`src/rtl/rx_seq_pkg.sv`:
```
// rtl/rx_seq_pkg.sv - shared types, encodings and default timings for the RX/BPF power sequencer
`timescale 1ns/1ps
package rx_seq_pkg;

    typedef enum logic [2:0] {
        ST_IDLE       = 3'd0,
        ST_LNA_ON     = 3'd1,
        ST_BPF_SETTLE = 3'd2,
        ST_BPF_CAL    = 3'd3,
        ST_BPF_RESET  = 3'd4,
        ST_READY      = 3'd5,
        ST_FAULT      = 3'd6
    } seq_state_e;

    typedef enum logic [1:0] {
        FC_NONE     = 2'd0,
        FC_CAL_TMO  = 2'd1,
        FC_RDY_LOST = 2'd2
    } fault_code_e;

    localparam int unsigned T_LNA_CYC_DEF     = 10;
    localparam int unsigned T_SETTLE_CYC_DEF  = 10;
    localparam int unsigned T_CAL_TMO_CYC_DEF = 60;
    localparam int unsigned MAX_RETRY_DEF     = 2;
    localparam int unsigned CNT_W_DEF         = 8;

    typedef struct packed {
        logic pu_lna;
        logic pu_bpf;
        logic cal_bpf;
        logic rx_ready;
        logic fault;
    } seq_outs_t;

    // Moore output decode shared by the output registers
    function automatic seq_outs_t decode_outs(input seq_state_e st);
        seq_outs_t o;
        o = '0;
        case (st)
            ST_LNA_ON:     o.pu_lna = 1'b1;
            ST_BPF_SETTLE: begin o.pu_lna = 1'b1; o.pu_bpf = 1'b1; end
            ST_BPF_CAL:    begin o.pu_lna = 1'b1; o.pu_bpf = 1'b1; o.cal_bpf = 1'b1; end
            ST_BPF_RESET:  o.pu_lna = 1'b1;
            ST_READY:      begin o.pu_lna = 1'b1; o.pu_bpf = 1'b1; o.rx_ready = 1'b1; end
            ST_FAULT:      o.fault = 1'b1;
            default:       o = '0;
        endcase
        return o;
    endfunction

endpackage

```
`src/rtl/seq_timer.sv`:
```
// rtl/seq_timer.sv - loadable down-counter flagging expiry when the count reaches one
`timescale 1ns/1ps
module seq_timer #(
    parameter int unsigned CNT_W = 8
) (
    input  logic             CLK,
    input  logic             RST_N,
    input  logic             load,
    input  logic [CNT_W-1:0] load_val,
    output logic             expired
);

    logic [CNT_W-1:0] cnt;

    // Load on state entry, then count down; parks at zero so an unused timer never wraps
    always_ff @(posedge CLK or negedge RST_N) begin
        if (!RST_N) begin
            cnt <= '0;
        end else if (load) begin
            cnt <= load_val;
        end else if (cnt != '0) begin
            cnt <= cnt - CNT_W'(1);
        end
    end

    // A value of one marks the last cycle, so a load of T gives a T-cycle state
    assign expired = (cnt == CNT_W'(1));

endmodule

```
`src/rtl/rx_bpf_pwr_seq.sv`:
```
// rtl/rx_bpf_pwr_seq.sv - LNA/BPF power-up and calibration sequencer with retry and sticky fault
`timescale 1ns/1ps
module rx_bpf_pwr_seq
    import rx_seq_pkg::*;
#(
    parameter int unsigned T_LNA_CYC     = T_LNA_CYC_DEF,
    parameter int unsigned T_SETTLE_CYC  = T_SETTLE_CYC_DEF,
    parameter int unsigned T_CAL_TMO_CYC = T_CAL_TMO_CYC_DEF,
    parameter int unsigned MAX_RETRY     = MAX_RETRY_DEF,
    parameter int unsigned CNT_W         = CNT_W_DEF
) (
    input  logic       CLK,
    input  logic       RST_N,
    input  logic       EN,
    input  logic       RDY_BPF,
    output logic       PU_LNA,
    output logic       PU_BPF,
    output logic       CAL_BPF,
    output logic       RX_READY,
    output logic       FAULT,
    output logic [1:0] FAULT_CODE,
    output logic [1:0] RETRY_CNT,
    output logic [2:0] STATE
);

    localparam logic [1:0] MAX_R = 2'(MAX_RETRY);

    seq_state_e       state, state_nxt;
    seq_outs_t        outs;
    fault_code_e      fault_code, code_nxt;
    logic [1:0]       retry_cnt, retry_nxt;
    logic             tmr_load;
    logic [CNT_W-1:0] tmr_val;
    logic             tmr_exp;

    seq_timer #(
        .CNT_W (CNT_W)
    ) u_timer (
        .CLK      (CLK),
        .RST_N    (RST_N),
        .load     (tmr_load),
        .load_val (tmr_val),
        .expired  (tmr_exp)
    );

    // Next state, timer loads, retry and fault-code updates; EN low overrides everything
    always_comb begin
        state_nxt = state;
        tmr_load  = 1'b0;
        tmr_val   = '0;
        retry_nxt = retry_cnt;
        code_nxt  = fault_code;
        if (!EN) begin
            state_nxt = ST_IDLE;
            retry_nxt = '0;
            code_nxt  = FC_NONE;
        end else begin
            case (state)
                ST_IDLE: begin
                    state_nxt = ST_LNA_ON;
                    tmr_load  = 1'b1;
                    tmr_val   = CNT_W'(T_LNA_CYC);
                    retry_nxt = '0;
                end
                ST_LNA_ON: begin
                    if (tmr_exp) begin
                        state_nxt = ST_BPF_SETTLE;
                        tmr_load  = 1'b1;
                        tmr_val   = CNT_W'(T_SETTLE_CYC);
                    end
                end
                ST_BPF_SETTLE: begin
                    if (tmr_exp) begin
                        state_nxt = ST_BPF_CAL;
                        tmr_load  = 1'b1;
                        tmr_val   = CNT_W'(T_CAL_TMO_CYC);
                    end
                end
                ST_BPF_CAL: begin
                    // ready takes precedence over a timeout in the same cycle
                    if (RDY_BPF) begin
                        state_nxt = ST_READY;
                    end else if (tmr_exp) begin
                        if (retry_cnt < MAX_R) begin
                            state_nxt = ST_BPF_RESET;
                        end else begin
                            state_nxt = ST_FAULT;
                            code_nxt  = FC_CAL_TMO;
                        end
                    end
                end
                ST_BPF_RESET: begin
                    // one-cycle PU_BPF drop reloads the BPF's internal cal counter
                    state_nxt = ST_BPF_SETTLE;
                    tmr_load  = 1'b1;
                    tmr_val   = CNT_W'(T_SETTLE_CYC);
                    if (retry_cnt < MAX_R) begin
                        retry_nxt = retry_cnt + 2'd1;
                    end
                end
                ST_READY: begin
                    if (!RDY_BPF) begin
                        state_nxt = ST_FAULT;
                        code_nxt  = FC_RDY_LOST;
                    end
                end
                ST_FAULT: begin
                    state_nxt = ST_FAULT;
                end
                default: begin
                    state_nxt = ST_IDLE;
                end
            endcase
        end
    end

    // State, registered Moore outputs, retry count and fault code
    always_ff @(posedge CLK or negedge RST_N) begin
        if (!RST_N) begin
            state      <= ST_IDLE;
            outs       <= '0;
            retry_cnt  <= '0;
            fault_code <= FC_NONE;
        end else begin
            state      <= state_nxt;
            outs       <= decode_outs(state_nxt);
            retry_cnt  <= retry_nxt;
            fault_code <= code_nxt;
        end
    end

    assign PU_LNA     = outs.pu_lna;
    assign PU_BPF     = outs.pu_bpf;
    assign CAL_BPF    = outs.cal_bpf;
    assign RX_READY   = outs.rx_ready;
    assign FAULT      = outs.fault;
    assign FAULT_CODE = fault_code;
    assign RETRY_CNT  = retry_cnt;
    assign STATE      = state;

endmodule

```
`config.mk`:
```
export PLATFORM = asap7
export DESIGN_NAME = rx_bpf_pwr_seq
export DESIGN_NICKNAME = d
export VERILOG_FILES = /design/src/rtl/rx_seq_pkg.sv /design/src/rtl/seq_timer.sv /design/src/rtl/rx_bpf_pwr_seq.sv
export SDC_FILE = /design/constraint.sdc
export NUM_CORES = 1
export LEC_CHECK = 0
export BUFFER_PORTS_ARGS = -buffer_cell BUFx2_ASAP7_75t_R
export CORE_MARGIN = 1.2
export CORE_UTILIZATION = 55
export CORNER = BC
export CTS_CLUSTER_SIZE = 28
export DETAILED_ROUTE_END_ITERATION = 16
export PLACE_DENSITY = 0.78
export SLEW_MARGIN = 20
export SYNTH_ARGS = -nofsm -noshare
export SYNTH_HDL_FRONTEND = slang
export SYNTH_SLANG_ARGS = --single-unit
```
`constraint.sdc`:
```
# times in ps, capacitances in fF
create_clock -name CLK -period 235 [get_ports CLK]
set_clock_uncertainty 10 [all_clocks]
set_input_delay 58.75 -clock CLK [delete_from_list [all_inputs] [get_ports CLK]]
set_output_delay 58.75 -clock CLK [all_outputs]
set_load 10 [all_outputs]
```
# Word level (Yosys, flattened, before mapping)
# Cells that the tools add are included.
# Widths: inputs -> output; s select.
# op_classes
n_reduce_logical	9
muxes	31
magnitude_cmp	1
eq_ne	20
add_sub_neg	2
# op_table
op	count
$pmux 3 s7	1
$eq 3x3->1 const B	6
$mux 3	6
$pmux 6 s3	1
$mux 2	8
$mux 8	2
$ne 3x3->1 const B	5
$eq 3x2->1 const B	4
$mux 6	2
$eq 8x1->1 const B	1
$pmux 2 s2	2
$reduce_bool 8->1	1
$sub 8x1->8 const B	1
$mux 1	7
$eq 3x1->1 const B	2
$ne 3x1->1 const B	2
$reduce_and 5->1	1
$reduce_or 5->1	1
$mux 4	1
$reduce_or 2->1	2
$logic_not 3->1	1
$reduce_or 3->1	1
$add 2x1->2 const B	1
$lt 2x2->1 const B	1
3 further kinds	3
# totals
ff_bits	20
output_inout_bits	12
elab_cells	72

# Depth between registers and ports, before layout
# Gate-level depths: netlist (run 1).
# depth
word_depth	9
mapped_depth	7
mapped_depth_nobuf	6

# Hierarchy
# From an unflattened synthesis (run 1), not the netlist that was laid out.
# hier_totals
cells_unflattened	133
hier_area_um2	18.969
# by_module_without_submodules
module	n_inst	seq_area_each_um2	area_per_inst_um2	cells_each
rx_bpf_pwr_seq	1	4.549	11.095	82
seq_timer	1	3.033	7.873	51

# Worst setup path after synthesis (run 1)
# OpenSTA, ideal clock, no wires.
# synth_timing
path_kind	reg2reg
from	reg state[1] (netlist: STATE[1])
to	reg outs (netlist bit PU_BPF)
stages_incl_launch_ff	7
arrival_time_ps	198.2
path_slack_ps	12.2
setup_time_ps	14.7
required_ps	210.3
path_buffers	0
cell_sequence	DFFASRHQNx1 -> INVx1 -> OR3x1 -> NAND3x1 -> AO221x2 -> OA21x2 -> OA21x2
# synth_via
elab_chain_len	7
word_cells_on_any_way	19
cone_classes	eq/ne: 9; mux: 8; reduce/logical: 2
# synth_rtl
element	line	source
start, declared	rx_bpf_pwr_seq.sv:28	seq_state_e state, state_nxt;
start signal, assigned	rx_bpf_pwr_seq.sv:125	state <= state_nxt;
$mux 3	rx_bpf_pwr_seq.sv:83	end else if (tmr_exp) begin
$mux 3	rx_bpf_pwr_seq.sv:81	if (RDY_BPF) begin
$pmux 3 s7 *	rx_bpf_pwr_seq.sv:58	case (state)
$mux 3 *	rx_bpf_pwr_seq.sv:53	if (!EN) begin
$eq 3x3->1 / $eq 3x2->1 (equally long branches)	rx_seq_pkg.sv:39	case (st)
$reduce_or 3->1 (no line) *	--	
$mux 1 *	rx_seq_pkg.sv:39	
end signal, assigned	rx_bpf_pwr_seq.sv:126	outs <= decode_outs(state_nxt);
end, declared	rx_bpf_pwr_seq.sv:29	seq_outs_t outs;
# Mark *: on every way between the ends. The rest lies on a longest branch, timed or not.
# A chain may end at the register's enable or synchronous reset.

# Worst setup path after layout (run 1)
# layout_timing
from	reg state[2] (netlist: STATE[2])
to	out STATE[2]
# layout_rtl
element	line	source
end, declared	rx_bpf_pwr_seq.sv:23	output logic [2:0] STATE
# No word-level cell between the ends.

==> results of run 1 <==
-- metal layers --
metal  GRT usage [%]  up-vias  part of all wire [%]
M2              12.5      632                    38
M7                 0        -                     0
M4              2.32        8                    11
M6                 0        0                     0
M5              1.89        0                   2.2
M3              11.6       75                    49
M1                 -      443                     -
-- power by group through the flow --
stage / combinational, mW / clock [mW] / sequential, mW
finish: 0.161 / 0.0543 / 0.151
global route: 0.167 / 0.0587 / 0.154
CTS: 0.161 / 0.0550 / 0.151
detailed placement: 0.161 / 0 / 0.155
global placement: 0.159 / 0 / 0.154
floorplan: 0.141 / 0 / 0.152
-- cell usage after synthesis --
cell,n,area (um2)
INVx2_ASAP7_75t_R,2,0.117
OR3x1_ASAP7_75t_R,4,0.350
NAND3x1_ASAP7_75t_R,2,0.321
MAJx2_ASAP7_75t_R,1,0.131
TIEHIx1_ASAP7_75t_R,1,0.0437
AND4x1_ASAP7_75t_R,4,0.408
AO21x1_ASAP7_75t_R,5,0.437
AO221x2_ASAP7_75t_R,1,0.160
AO32x1_ASAP7_75t_R,1,0.117
AND5x2_ASAP7_75t_R,1,0.292
OAI21x1_ASAP7_75t_R,1,0.117
AO22x2_ASAP7_75t_R,1,0.146
NOR2x1_ASAP7_75t_R,2,0.175
BUFx2_ASAP7_75t_R,2,0.146
OR2x2_ASAP7_75t_R,1,0.0875
AND3x2_ASAP7_75t_R,2,0.204
AOI22x1_ASAP7_75t_R,1,0.146
DFFASRHQNx1_ASAP7_75t_R,20,7.58
AOI221x1_ASAP7_75t_R,1,0.204
OR4x2_ASAP7_75t_R,1,0.117
AOI21x1_ASAP7_75t_R,1,0.117
OA211x2_ASAP7_75t_R,3,0.350
AND5x1_ASAP7_75t_R,2,0.233
INVx1_ASAP7_75t_R,16,0.700
AND2x2_ASAP7_75t_R,7,0.612
AND3x1_ASAP7_75t_R,8,0.700
OR3x4_ASAP7_75t_R,1,0.131
NAND2x1_ASAP7_75t_R,8,0.700
BUFx3_ASAP7_75t_R,3,0.262
XOR2x2_ASAP7_75t_R,2,0.321
OA21x2_ASAP7_75t_R,6,0.612
XNOR2x2_ASAP7_75t_R,5,0.802
-- path summary, 6_finish.rpt --
path,endpoint,cells past startpoint
hold / removal,PU_BPF,1
max in group asynchronous,u_timer.cnt[2],1
setup reg to reg,PU_BPF,6
setup / recovery,STATE[2],2
hold reg to reg,FAULT_CODE[0],1
min in group CLK,FAULT_CODE[0],1
-- state kept, by name, summed over array words and instances (netlist names) --
name	cells
STATE	3
RETRY_CNT	2
CAL_BPF	1
PU_BPF	1
PU_LNA	1
u_timer.cnt	8
RX_READY	1
FAULT_CODE	2
FAULT	1
-- through the flow --
stage          area, um2  hold slack, ps  std cells  worst slack (ps)
3_3_place_gp        19.7            30.5        186              21.7
6_report            19.9            19.0        189              7.29
3_5_place_dp        19.7            30.6        186              19.4
4_1_cts             19.9            20.5        189              8.80
5_1_grt             19.9            18.9        189              2.15
2_1_floorplan       17.7            29.1        135              12.2
-- cell families (layout without fill, tap and decap cells) --
| group | Yosys count | after routing | share of synthesized area, % |
|---|---|---|---|
| other | 1 | 20 | 0.260 |
| buffers and inverters | 23 | 39 | 7.27 |
| DFF | 20 | 20 | 45.0 |
| AOI/OAI and AO/OA | 21 | 21 | 14.3 |
| adders and majority gates | 1 | 1 | 0.779 |
| and+or+nand+nor | 43 | 43 | 25.7 |
| xor gates and xnor gates | 7 | 7 | 6.67 |
-- final cells by class --
| type | count | area (um2) |
|---|---|---|
| multi-input combinational | 72 | 7.99 |
| tie | 20 | 0.875 |
| clock buffer | 3 | 0.219 |
| tap | 38 | 1.11 |
| inverter | 18 | 0.816 |
| fill | 156 | 8.03 |
| sequential | 20 | 7.58 |
| timing repair buffer | 18 | 1.36 |
==> key figures, run 1 <==
Setup path
  – Kind of critical path: register to primary output
  – Critical Path, Cell by Cell: INVx2 > BUFx2
  – Launching instance or port of the critical path: STATE[2]
  – Cell family with most CP delay: flip-flops
  – Critical Path AT: 159 ps
  – Sum of buffers and inverters on the critical path: 2
  – Largest fanout of any net on the critical path: 10
  – Startpoint of the most critical register-to-register path: u_timer.cnt[3]
  – Critical Path RT: 166 ps
  – Critical Path Slowest Stage Cell: DFFASRHQNx1_ASAP7_75t_R
  – CP max stage delay: ~70 ps
  – Kind of start point of the critical path: register
  – Worst-case register-to-register setup slack: 16 ps
  – Critical path endpoint category: primary output

Clocking
  – Number of cells upsized or downsized after cts: 0
  – Number of levels the H-tree was split into: 1
  – Number of hold buffers added after cts: 0
  – CTS Sinks: 20
  – Clock-pin slew on the worst setup and hold paths: 24 ps
  – TritonCTS clock tree: done
  – Post-CTS setup buffers: 0
  – Skew-Pair Late Insertion Delay: 34 ps
  – Root cell of the clock tree: BUFx2_ASAP7_75t_R
  – CTS buffer count: 3
  – Maximum clock path buffer count: 2

Floorplanning
  – Starting utilization of the core area: 60.2%
  – Number of top-level pins: 16
  – Overall die area: ~63 um2
  – Area inside the core boundary: 28.0 um2
  – Horiz. Die Dim: 7.93 um
  – Chip height: between 7 and 8 um
  – Row Count: 19

Run
  – Max-capacitance violation count: 0

Route
  – Post-DRT Antenna Nets: 0
  – Routed wire length on M4: 29 um
  – Mean number of vias per cell: between 6 and 7
  – Final Routed Wirelength: 270 um
  – Count of vias placed by the detailed router: 1158
  – Remaining DRCs: 0
  – Average routed wire per standard cell: 1.43 um
  – First DRT Iteration DRCs: 32
  – Number of optimization iterations in the first detailed-route pass: 2
  – M3 wire len: between 100 and 150 um
  – M2 Wirelength: 102 um

Placement
  – Final GP Congestion: 0.502
  – Detailed Place HPWL: 207 um
  – Port buffer count: 15

Synthesis
  – Post-synthesis instance area: 16.8 um2
  – Average instance area after synthesis: 0.145 um2
  – Number of different library cells in the post-synthesis netlist: 32
  – Cells after Synth: around 120
  – Sequential element share of the synthesized area: 45.0%
  – Warnings from Yosys: 1
  – Total of flip-flops plus latches after synthesis: 20

Finish
  – Highest-count cells in the layout ignoring fill and taps: DFFASRHQNx1_ASAP7_75t_R, TIEHIx1_ASAP7_75t_R, BUFx2_ASAP7_75t_R
  – Layout cell share with drive strength beyond 1: 36.4%
  – Synth-to-layout area growth: 18.4%
  – Ant diodes: 0
  – Final-stage net count: around 160
  – Layout Utilization: 71.3%

GRT
  – Global-route usage over all layers: 5.80%
  – Maximum number of pins on one net before global-route repair: 21
  – Wire length of the first global-routing pass: 463 um
  – Global route overflow: 0
  – Via count of the first global-routing pass: 1077

Timing
  – Peak clock frequency supported by timing: 4390 MHz
  – Final period util: between 90% and 100%
  – Endpoints failing hold: 0
  – Setup violations, final: 0
  – Setup repair after global routing missed its margin: no
  – Clock period minus final worst setup slack: 228 ps
  – Setup TNS Final: 0 ps
  – Actual transition at the worst max-transition pin: 63.3 ps
  – Tightest slew margin relative to the limit: 80.2%
  – Final number of max-transition violations: 0

Hold path
  – Hold crit path type: input pin to async pin

Power and ir drop
  – Clock group share of total power: 14.8%
  – Share of total power in combinational logic: 43.9%
  – Power Total: 0.367 mW
  – Worst-case vdd ir drop: approximately 0.0094 V
  – Sw Share: 37.1%
  – Net switching power of the design: approximately 0.14 mW
  – P_leak: 10.3 nW
  – Ratio of total power to cell area: 18400 mW/mm2
  – Share of power burned in registers: around two fifths
  – Internal power: 0.231 mW

Outcome
  – Status: complete, no violations
No activity file was read; power rests on OpenSTA's default activity.
==> inputs of run 2 (changes only) <==
Settings changed: CORE_UTILIZATION 55 to 30, PLACE_DENSITY 0.78 to unset.
==> run 2 against run 1 <==
- flip-flop and latch count is the same
- routed wire length grew 7.8%
- sequential power about the same
==> key figures, run 2 (synthesis results as in run 1) <==
Outcome
  – Status: complete, no violations (unchanged)

Route
  – Final Routed Wirelength: 291 um (was 270 um)
  – Count of vias placed by the detailed router: 1131 (was 1158)
  – Post-DRT Antenna Nets: 0 (unchanged)
  – Average routed wire per standard cell: 1.42 um (was 1.43 um)
  – First DRT Iteration DRCs: 17 (was 32)
  – Number of optimization iterations in the first detailed-route pass: 4 (was 2)
  – Mean number of vias per cell: 5.52 (was 6.13)
  – Remaining DRCs: 0 (unchanged)

Setup path
  – Largest fanout of any net on the critical path: 10 (unchanged)
  – Critical Path RT: 166 ps (about the same)
  – CP max stage delay: 67 ps (was 68 ps)
  – Kind of start point of the critical path: register (unchanged)
  – Critical Path Slowest Stage Cell: DFFASRHQNx1_ASAP7_75t_R (unchanged)
  – Worst-case register-to-register setup slack: 14 ps (was 16 ps)
  – Startpoint of the most critical register-to-register path: u_timer.cnt[3] (unchanged)
  – Worst flop-to-flop path endpoint: PU_BPF (unchanged)
  – Critical Path AT: 154 ps (was 159 ps)
  – Kind of critical path: register to primary output (unchanged)
  – Critical path endpoint category: primary output (unchanged)
  – Critical Path, Cell by Cell: INVx2 > BUFx2 (unchanged)
  – Reg2Reg Depth: 6 (unchanged)

Finish
  – Highest-count cells in the layout ignoring fill and taps: DFFASRHQNx1_ASAP7_75t_R, TIEHIx1_ASAP7_75t_R, BUFx2_ASAP7_75t_R (unchanged)
  – Final cell count without fillers: 205 (was 189)
  – Synth-to-layout area growth: 21.2% (was 18.4%)
  – Register with the most flip-flops: u_timer.cnt (unchanged)
  – Max reg flops: 8 (unchanged)
  – Layout cell share with drive strength beyond 1: 36.4% (unchanged)
  – Ant diodes: 0 (unchanged)
  – Layout Utilization: 37.8% (was 71.3%)
  – Final-stage net count: 157 (unchanged)

Power and ir drop
  – Power Total: 0.368 mW (was 0.367 mW)
  – Ratio of total power to cell area: 18000 mW/mm2 (was 18400 mW/mm2)
  – P_leak: 10.3 nW (unchanged)
  – Worst-case vdd ir drop: 0.00279 V (was 0.00936 V)

Timing
  – Final number of max-transition violations: 0 (unchanged)
  – Endpoints failing hold: 0 (unchanged)
  – Setup repair after global routing missed its margin: no (unchanged)
  – Peak clock frequency supported by timing: 4480 MHz (was 4390 MHz)
  – Setup violations, final: 0 (unchanged)
  – Actual transition at the worst max-transition pin: 64.4 ps (was 63.3 ps)
  – Final period util: 95.0% (was 96.9%)
  – Min setup slack post-route: 11.8 ps (was 7.29 ps)
  – Setup TNS Final: 0 ps (unchanged)
  – Clock period minus final worst setup slack: 223 ps (was 228 ps)
  – Tightest slew margin relative to the limit: 79.9% (was 80.2%)

Run
  – Max-capacitance violation count: 0 (unchanged)

GRT
  – Wire length of the first global-routing pass: 488 um (was 463 um)
  – Via count of the first global-routing pass: 1089 (was 1077)
  – Global-route usage over all layers: 3.81% (was 5.80%)
  – Maximum number of pins on one net before global-route repair: 21 (unchanged)
  – Global route overflow: 0 (unchanged)

Clocking
  – Clock-pin slew on the worst setup and hold paths: 23 ps (was 24 ps)
  – Post-CTS setup buffers: 0 (unchanged)
  – Skew-Pair Late Insertion Delay: 33 ps (was 34 ps)
  – Number of cells upsized or downsized after cts: 0 (unchanged)
  – Number of hold buffers added after cts: 0 (unchanged)
  – TritonCTS clock tree: done (unchanged)
  – Number of levels the H-tree was split into: 1 (unchanged)
  – CTS Sinks: 20 (unchanged)
  – Maximum clock path buffer count: 2 (unchanged)
  – CTS buffer count: 3 (unchanged)
  – Root cell of the clock tree: BUFx2_ASAP7_75t_R (unchanged)

Floorplanning
  – Chip height: 9.89 um (was 7.93 um)
  – Number of top-level pins: 16 (unchanged)
  – Horiz. Die Dim: 9.89 um (was 7.93 um)
  – Overall die area: 97.9 um2 (was 62.9 um2)
  – Starting utilization of the core area: 31.2% (was 60.2%)
  – Row Count: 27 (was 19)
  – Area inside the core boundary: 53.9 um2 (was 28.0 um2)

Placement
  – Pre-CTS WS: 18.1 ps (was 19.4 ps)
  – Placed cell count: 202 (was 186)
  – Final GP Congestion: 0.512 (was 0.502)
  – Detailed Place HPWL: 223 um (was 207 um)
  – Port buffer count: 15 (unchanged)

Hold path
  – Hold crit path type: input pin to async pin (unchanged)
==> run 2: cell counts in the layout (fill, tap and decap cells not counted) <==
No cell type changed its count.
==> run 2: cell type report <==
| class | count | area (um2) |
|---|---|---|
| clock buffers | 3 | 0.219 |
| fillers | 279 | 33.5 |
| inverters | 18 | 0.816 |
| multi-input cells | 72 | 7.99 |
| flip-flops and latches | 20 | 7.58 |
| well taps | 54 | 1.57 |
| tie cells | 20 | 0.875 |
| repair buffers | 18 | 1.36 |
==> run 2: how the worst max path moves through the flow <==
stage          depth (start not counted)        to  slack (ps)            from
3_3_place_gp                           6    PU_BPF          21  u_timer.cnt[3]
6_report                               2  STATE[2]          12        STATE[2]
4_1_cts                                2  STATE[2]          12        STATE[2]
3_5_place_dp                           6    PU_BPF          18  u_timer.cnt[3]
5_1_grt                                2  STATE[2]           5        STATE[2]
2_1_floorplan                          6    PU_BPF          12        STATE[1]
==> run 2: where the power goes <==
part / internal (mW) / switching, mW / total (mW)
combinational: 0.0895 / 0.0731 / 0.163
clock: 0.0175 / 0.0359 / 0.0534
sequential: 0.124 / 0.0282 / 0.152
total: 0.231 / 0.137 / 0.368
==> run 2: through the flow <==
stage | area, um2 | hold WS (ps)
floorplan | 17.7 | 29.1
global placement | 20.2 | 31.5
global route | 20.4 | 19.4
finish | 20.4 | 21.1
CTS | 20.4 | 20.9
detailed placement | 20.2 | 30.7
==> run 2: routing by layer <==
layer	vias up	GRT usage, %	routed length (um)
M3	55	7.00	136
M6	0	0	0
M5	0	1.37	7
M4	8	1.23	27
M1	443	-	-
M7	-	0	0
M2	625	9.04	120
==> run 2: worst max-delay path: cells and delay by family (launching register included) <==
kind                   cells  cell delay [ps]
buffers and inverters      2               52
DFF                        1               67
==> inputs of run 3 (changes only) <==
Settings changed: SYNTH_HIERARCHICAL set to 1, SYNTH_MINIMUM_KEEP_SIZE set to 0.
==> run 3 against run 2 <==
- combinational power rose by 62%
- via count rose by 20%
- maximum frequency fell by 1.4%
- core utilization rose by 1.2 points
- sequential power rose by 3%
- global-route usage rose by 0.25 points
- flip-flop and latch count did not move
- area after synthesis rose by 13%
- sequential share of layout area fell by 4.6 points
- clock power rose by 21%
- worst hold slack got worse by 4.4 ps
- largest power group unchanged
==> key figures, run 3 <==
Synthesis
  – Cells after Synth: 133 (was 116)
  – Main area contributors after synthesis: DFFASRHQNx1_ASAP7_75t_R, INVx1_ASAP7_75t_R, AND4x1_ASAP7_75t_R (was DFFASRHQNx1_ASAP7_75t_R, XNOR2x2_ASAP7_75t_R, AND3x1_ASAP7_75t_R)
  – Post-synthesis instance area: 19.0 um2 (was 16.8 um2)
  – Largest family of logic cells by synthesized area: compound AO/OA/AOI/OAI gates (was simple AND/OR/NAND/NOR gates)
  – Sequential element share of the synthesized area: 40.0% (was 45.0%)
  – Ys flop type: DFFASRHQNx1_ASAP7_75t_R (unchanged)
  – Number of different library cells in the post-synthesis netlist: 37 (was 32)
  – Cell type with the highest aggregate area in the netlist: DFFASRHQNx1_ASAP7_75t_R (unchanged)
  – Most frequent cells after synthesis: DFFASRHQNx1_ASAP7_75t_R, INVx1_ASAP7_75t_R, AO21x1_ASAP7_75t_R (was DFFASRHQNx1_ASAP7_75t_R, INVx1_ASAP7_75t_R, AND3x1_ASAP7_75t_R, NAND2x1_ASAP7_75t_R, AND2x2_ASAP7_75t_R)
  – Synthesized-area fraction occupied by and/or/nand/nor cells: 20.7% (was 25.7%)
  – Share of synthesized flip-flops with an asynchronous set or reset: 100% (unchanged)
  – Complex-gate fraction of the synthesized area: 26.9% (was 14.3%)
  – Warnings from Yosys: 33 (was 1)
  – Most numerous cell in the Yosys netlist: DFFASRHQNx1_ASAP7_75t_R (unchanged)
  – Total of flip-flops plus latches after synthesis: 20 (unchanged)
  – Share of the synthesized area in the top cell type: 40.0% (was 45.0%)
  – Average instance area after synthesis: 0.143 um2 (was 0.145 um2)
  – Adder-cell area share of the yosys netlist: 0% (was 0.779%)
  – XOR/XNOR share of the synthesized area: 0% (was 6.67%)

Finish
  – Highest-count cells in the layout ignoring fill and taps: DFFASRHQNx1_ASAP7_75t_R, TIEHIx1_ASAP7_75t_R, INVx1_ASAP7_75t_R, BUFx2_ASAP7_75t_R, BUFx3_ASAP7_75t_R (was DFFASRHQNx1_ASAP7_75t_R, TIEHIx1_ASAP7_75t_R, BUFx2_ASAP7_75t_R)
  – Max reg flops: 8 (unchanged)
  – Ant diodes: 0 (unchanged)
  – Final cell count without fillers: 233 (was 205)
  – Layout cell share with drive strength beyond 1: 39.0% (was 36.4%)
  – Area of the multi-input gates: 9.30 um2 (was 7.99 um2)
  – Fill count: 301 (was 279)
  – Area taken by flip-flops and latches: 7.58 um2 (unchanged)
  – Register with the most flip-flops: u_timer/cnt (was u_timer.cnt)
  – Post-route cell area: 23.3 um2 (was 20.4 um2)
  – Final-stage net count: 182 (was 157)
  – Layout Utilization: 39.1% (was 37.8%)
  – Synth-to-layout area growth: 22.8% (was 21.2%)

Setup path
  – Critical path endpoint category: register (was primary output)
  – Critical Path AT: 251 ps (was 154 ps)
  – Critical Path RT: 259 ps (was 166 ps)
  – Reg2Reg Depth: 8 (was 6)
  – Kind of critical path: register to register (was register to primary output)
  – Kind of start point of the critical path: register (unchanged)
  – Largest fanout of any net on the critical path: 9 (was 10)

Timing
  – Tightest hold margin: 16.7 ps (was 21.1 ps)
  – Actual transition at the worst max-transition pin: 66.1 ps (was 64.4 ps)
  – Endpoints failing hold: 0 (unchanged)
  – Tightest slew margin relative to the limit: 79.3% (was 79.9%)
  – Peak clock frequency supported by timing: 4420 MHz (was 4480 MHz)
  – Setup repair after global routing missed its margin: no (unchanged)
  – Setup violations, final: 0 (unchanged)
  – Final period util: 96.3% (was 95.0%)
  – Final number of max-transition violations: 0 (unchanged)
  – Min setup slack post-route: 8.60 ps (was 11.8 ps)
  – Clock period minus final worst setup slack: 226 ps (was 223 ps)

GRT
  – Global route overflow: 0 (unchanged)
  – Maximum number of pins on one net before global-route repair: 21 (unchanged)
  – Via count of the first global-routing pass: 1254 (was 1089)
  – Wire length of the first global-routing pass: 587 um (was 488 um)
  – Global-route usage over all layers: 4.05% (was 3.81%)

Clocking
  – Root cell of the clock tree: BUFx2_ASAP7_75t_R (unchanged)
  – CTS Sinks: 20 (unchanged)
  – Number of levels the H-tree was split into: 1 (unchanged)
  – Maximum clock path buffer count: 2 (unchanged)
  – TritonCTS clock tree: done (unchanged)
  – Clock-pin slew on the worst setup and hold paths: 30 ps (was 23 ps)
  – Number of hold buffers added after cts: 0 (unchanged)
  – Skew-Pair Late Insertion Delay: 36 ps (was 33 ps)
  – CTS buffer count: 3 (unchanged)

Route
  – Number of optimization iterations in the first detailed-route pass: 3 (was 4)
  – Count of vias placed by the detailed router: 1355 (was 1131)
  – Mean number of vias per cell: 5.82 (was 5.52)
  – Remaining DRCs: 0 (unchanged)
  – First DRT Iteration DRCs: 9 (was 17)
  – Average routed wire per standard cell: 1.45 um (was 1.42 um)
  – Post-DRT Antenna Nets: 0 (unchanged)
  – Final Routed Wirelength: 339 um (was 291 um)

Power and ir drop
  – Worst-case vdd ir drop: 0.00398 V (was 0.00279 V)
  – P_leak: 11.4 nW (was 10.3 nW)
  – Ratio of total power to cell area: 20800 mW/mm2 (was 18000 mW/mm2)

Floorplanning
  – Chip height: 10.4 um (was 9.89 um)
  – Row Count: 28 (was 27)
  – Overall die area: 107 um2 (was 97.9 um2)
  – Number of top-level pins: 16 (unchanged)
  – Area inside the core boundary: 59.6 um2 (was 53.9 um2)
  – Starting utilization of the core area: 31.8% (was 31.2%)
  – Horiz. Die Dim: 10.4 um (was 9.89 um)

Placement
  – Port buffer count: 15 (unchanged)
  – Final GP Congestion: 0.500 (was 0.512)
  – Detailed Place HPWL: 264 um (was 223 um)
  – Placed cell count: 229 (was 202)
  – Placed instance area: 22.9 um2 (was 20.2 um2)
  – Pre-CTS WS: 2.50 ps (was 18.1 ps)

Hold path
  – Hold crit path type: input pin to async pin (unchanged)

Run
  – Max-capacitance violation count: 0 (unchanged)

Outcome
  – Status: complete, no violations (unchanged)
==> run 3: kinds of logic after synthesis <==
group                  after synthesis
AND/OR/NAND/NOR                     40
AO/OA/AOI/OAI                       39
flip-flops                          20
buffers and inverters               31
other                                3
==> run 3: area by class of cell <==
type                       instances  share of cell area [%]
clock buffer                       3                   0.939
inverter                          22                    5.01
multi-input combinational         79                    39.9
timing repair buffer              29                    9.95
sequential                        20                    32.5
tap                               56                    7.01
clock inverter                     1                   0.313
tie                               23                    4.32
==> run 3: through the flow <==
stage / TNS [ps] / power [mW]
global route: 0 / 0.505
global placement: 0 / 0.424
floorplan: -135 / 0.377
finish: 0 / 0.485
CTS: 0 / 0.485
detailed placement: 0 / 0.423
==> run 3: metal layers <==
layer / global-route usage [%] / share of wire, % / routed length, um / up-vias
M1: - / - / - / 520
M7: 0 / 0 / 0 / -
M4: 1.11 / 6.2 / 21 / 13
M3: 7.76 / 46 / 157 / 64
M5: 1.34 / 3.8 / 13 / 0
M2: 9.49 / 43 / 147 / 758
M6: 0 / 0 / 0 / 0
==> run 3: critical path: stages, from the launching register on <==
cell and delay (ps):
DFFASRHQNx1_ASAP7_75t_R 50, AND4x2_ASAP7_75t_R 29, AND5x1_ASAP7_75t_R 32, AO21x1_ASAP7_75t_R 15, AND3x1_ASAP7_75t_R 22, OR2x6_ASAP7_75t_R 22, INVx6_ASAP7_75t_R 7, OA31x2_ASAP7_75t_R 19
AO22x1_ASAP7_75t_R 18
==> run 3: repair_timing <==
action / in CTS / in global routing
gates resized for setup: 0 / 1
setup buffers: 0 / 0
endpoints found under the setup margin: 0 / 5
==> run 3: path summary, 6_finish.rpt <==
check	start	to	slack (ps)
max	u_timer/cnt[5]	u_timer/cnt[3]	9
min reg2reg	FAULT_CODE[0]	FAULT_CODE[0]	32
max in group asynchronous	RST_N	u_timer/cnt[3]	182
max reg2reg	u_timer/cnt[5]	u_timer/cnt[3]	9
min in group CLK	FAULT_CODE[0]	FAULT_CODE[0]	32
min	RST_N	u_timer/cnt[1]	17
==> run 3: where the power goes <==
| group | total (mW) | switching (mW) | internal [mW] | leakage [nW] |
|---|---|---|---|---|
| logic | 0.264 | 0.147 | 0.117 | 9.07 |
| registers | 0.157 | 0.0206 | 0.137 | 2.16 |
| clock network | 0.0645 | 0.0446 | 0.0199 | 0.179 |
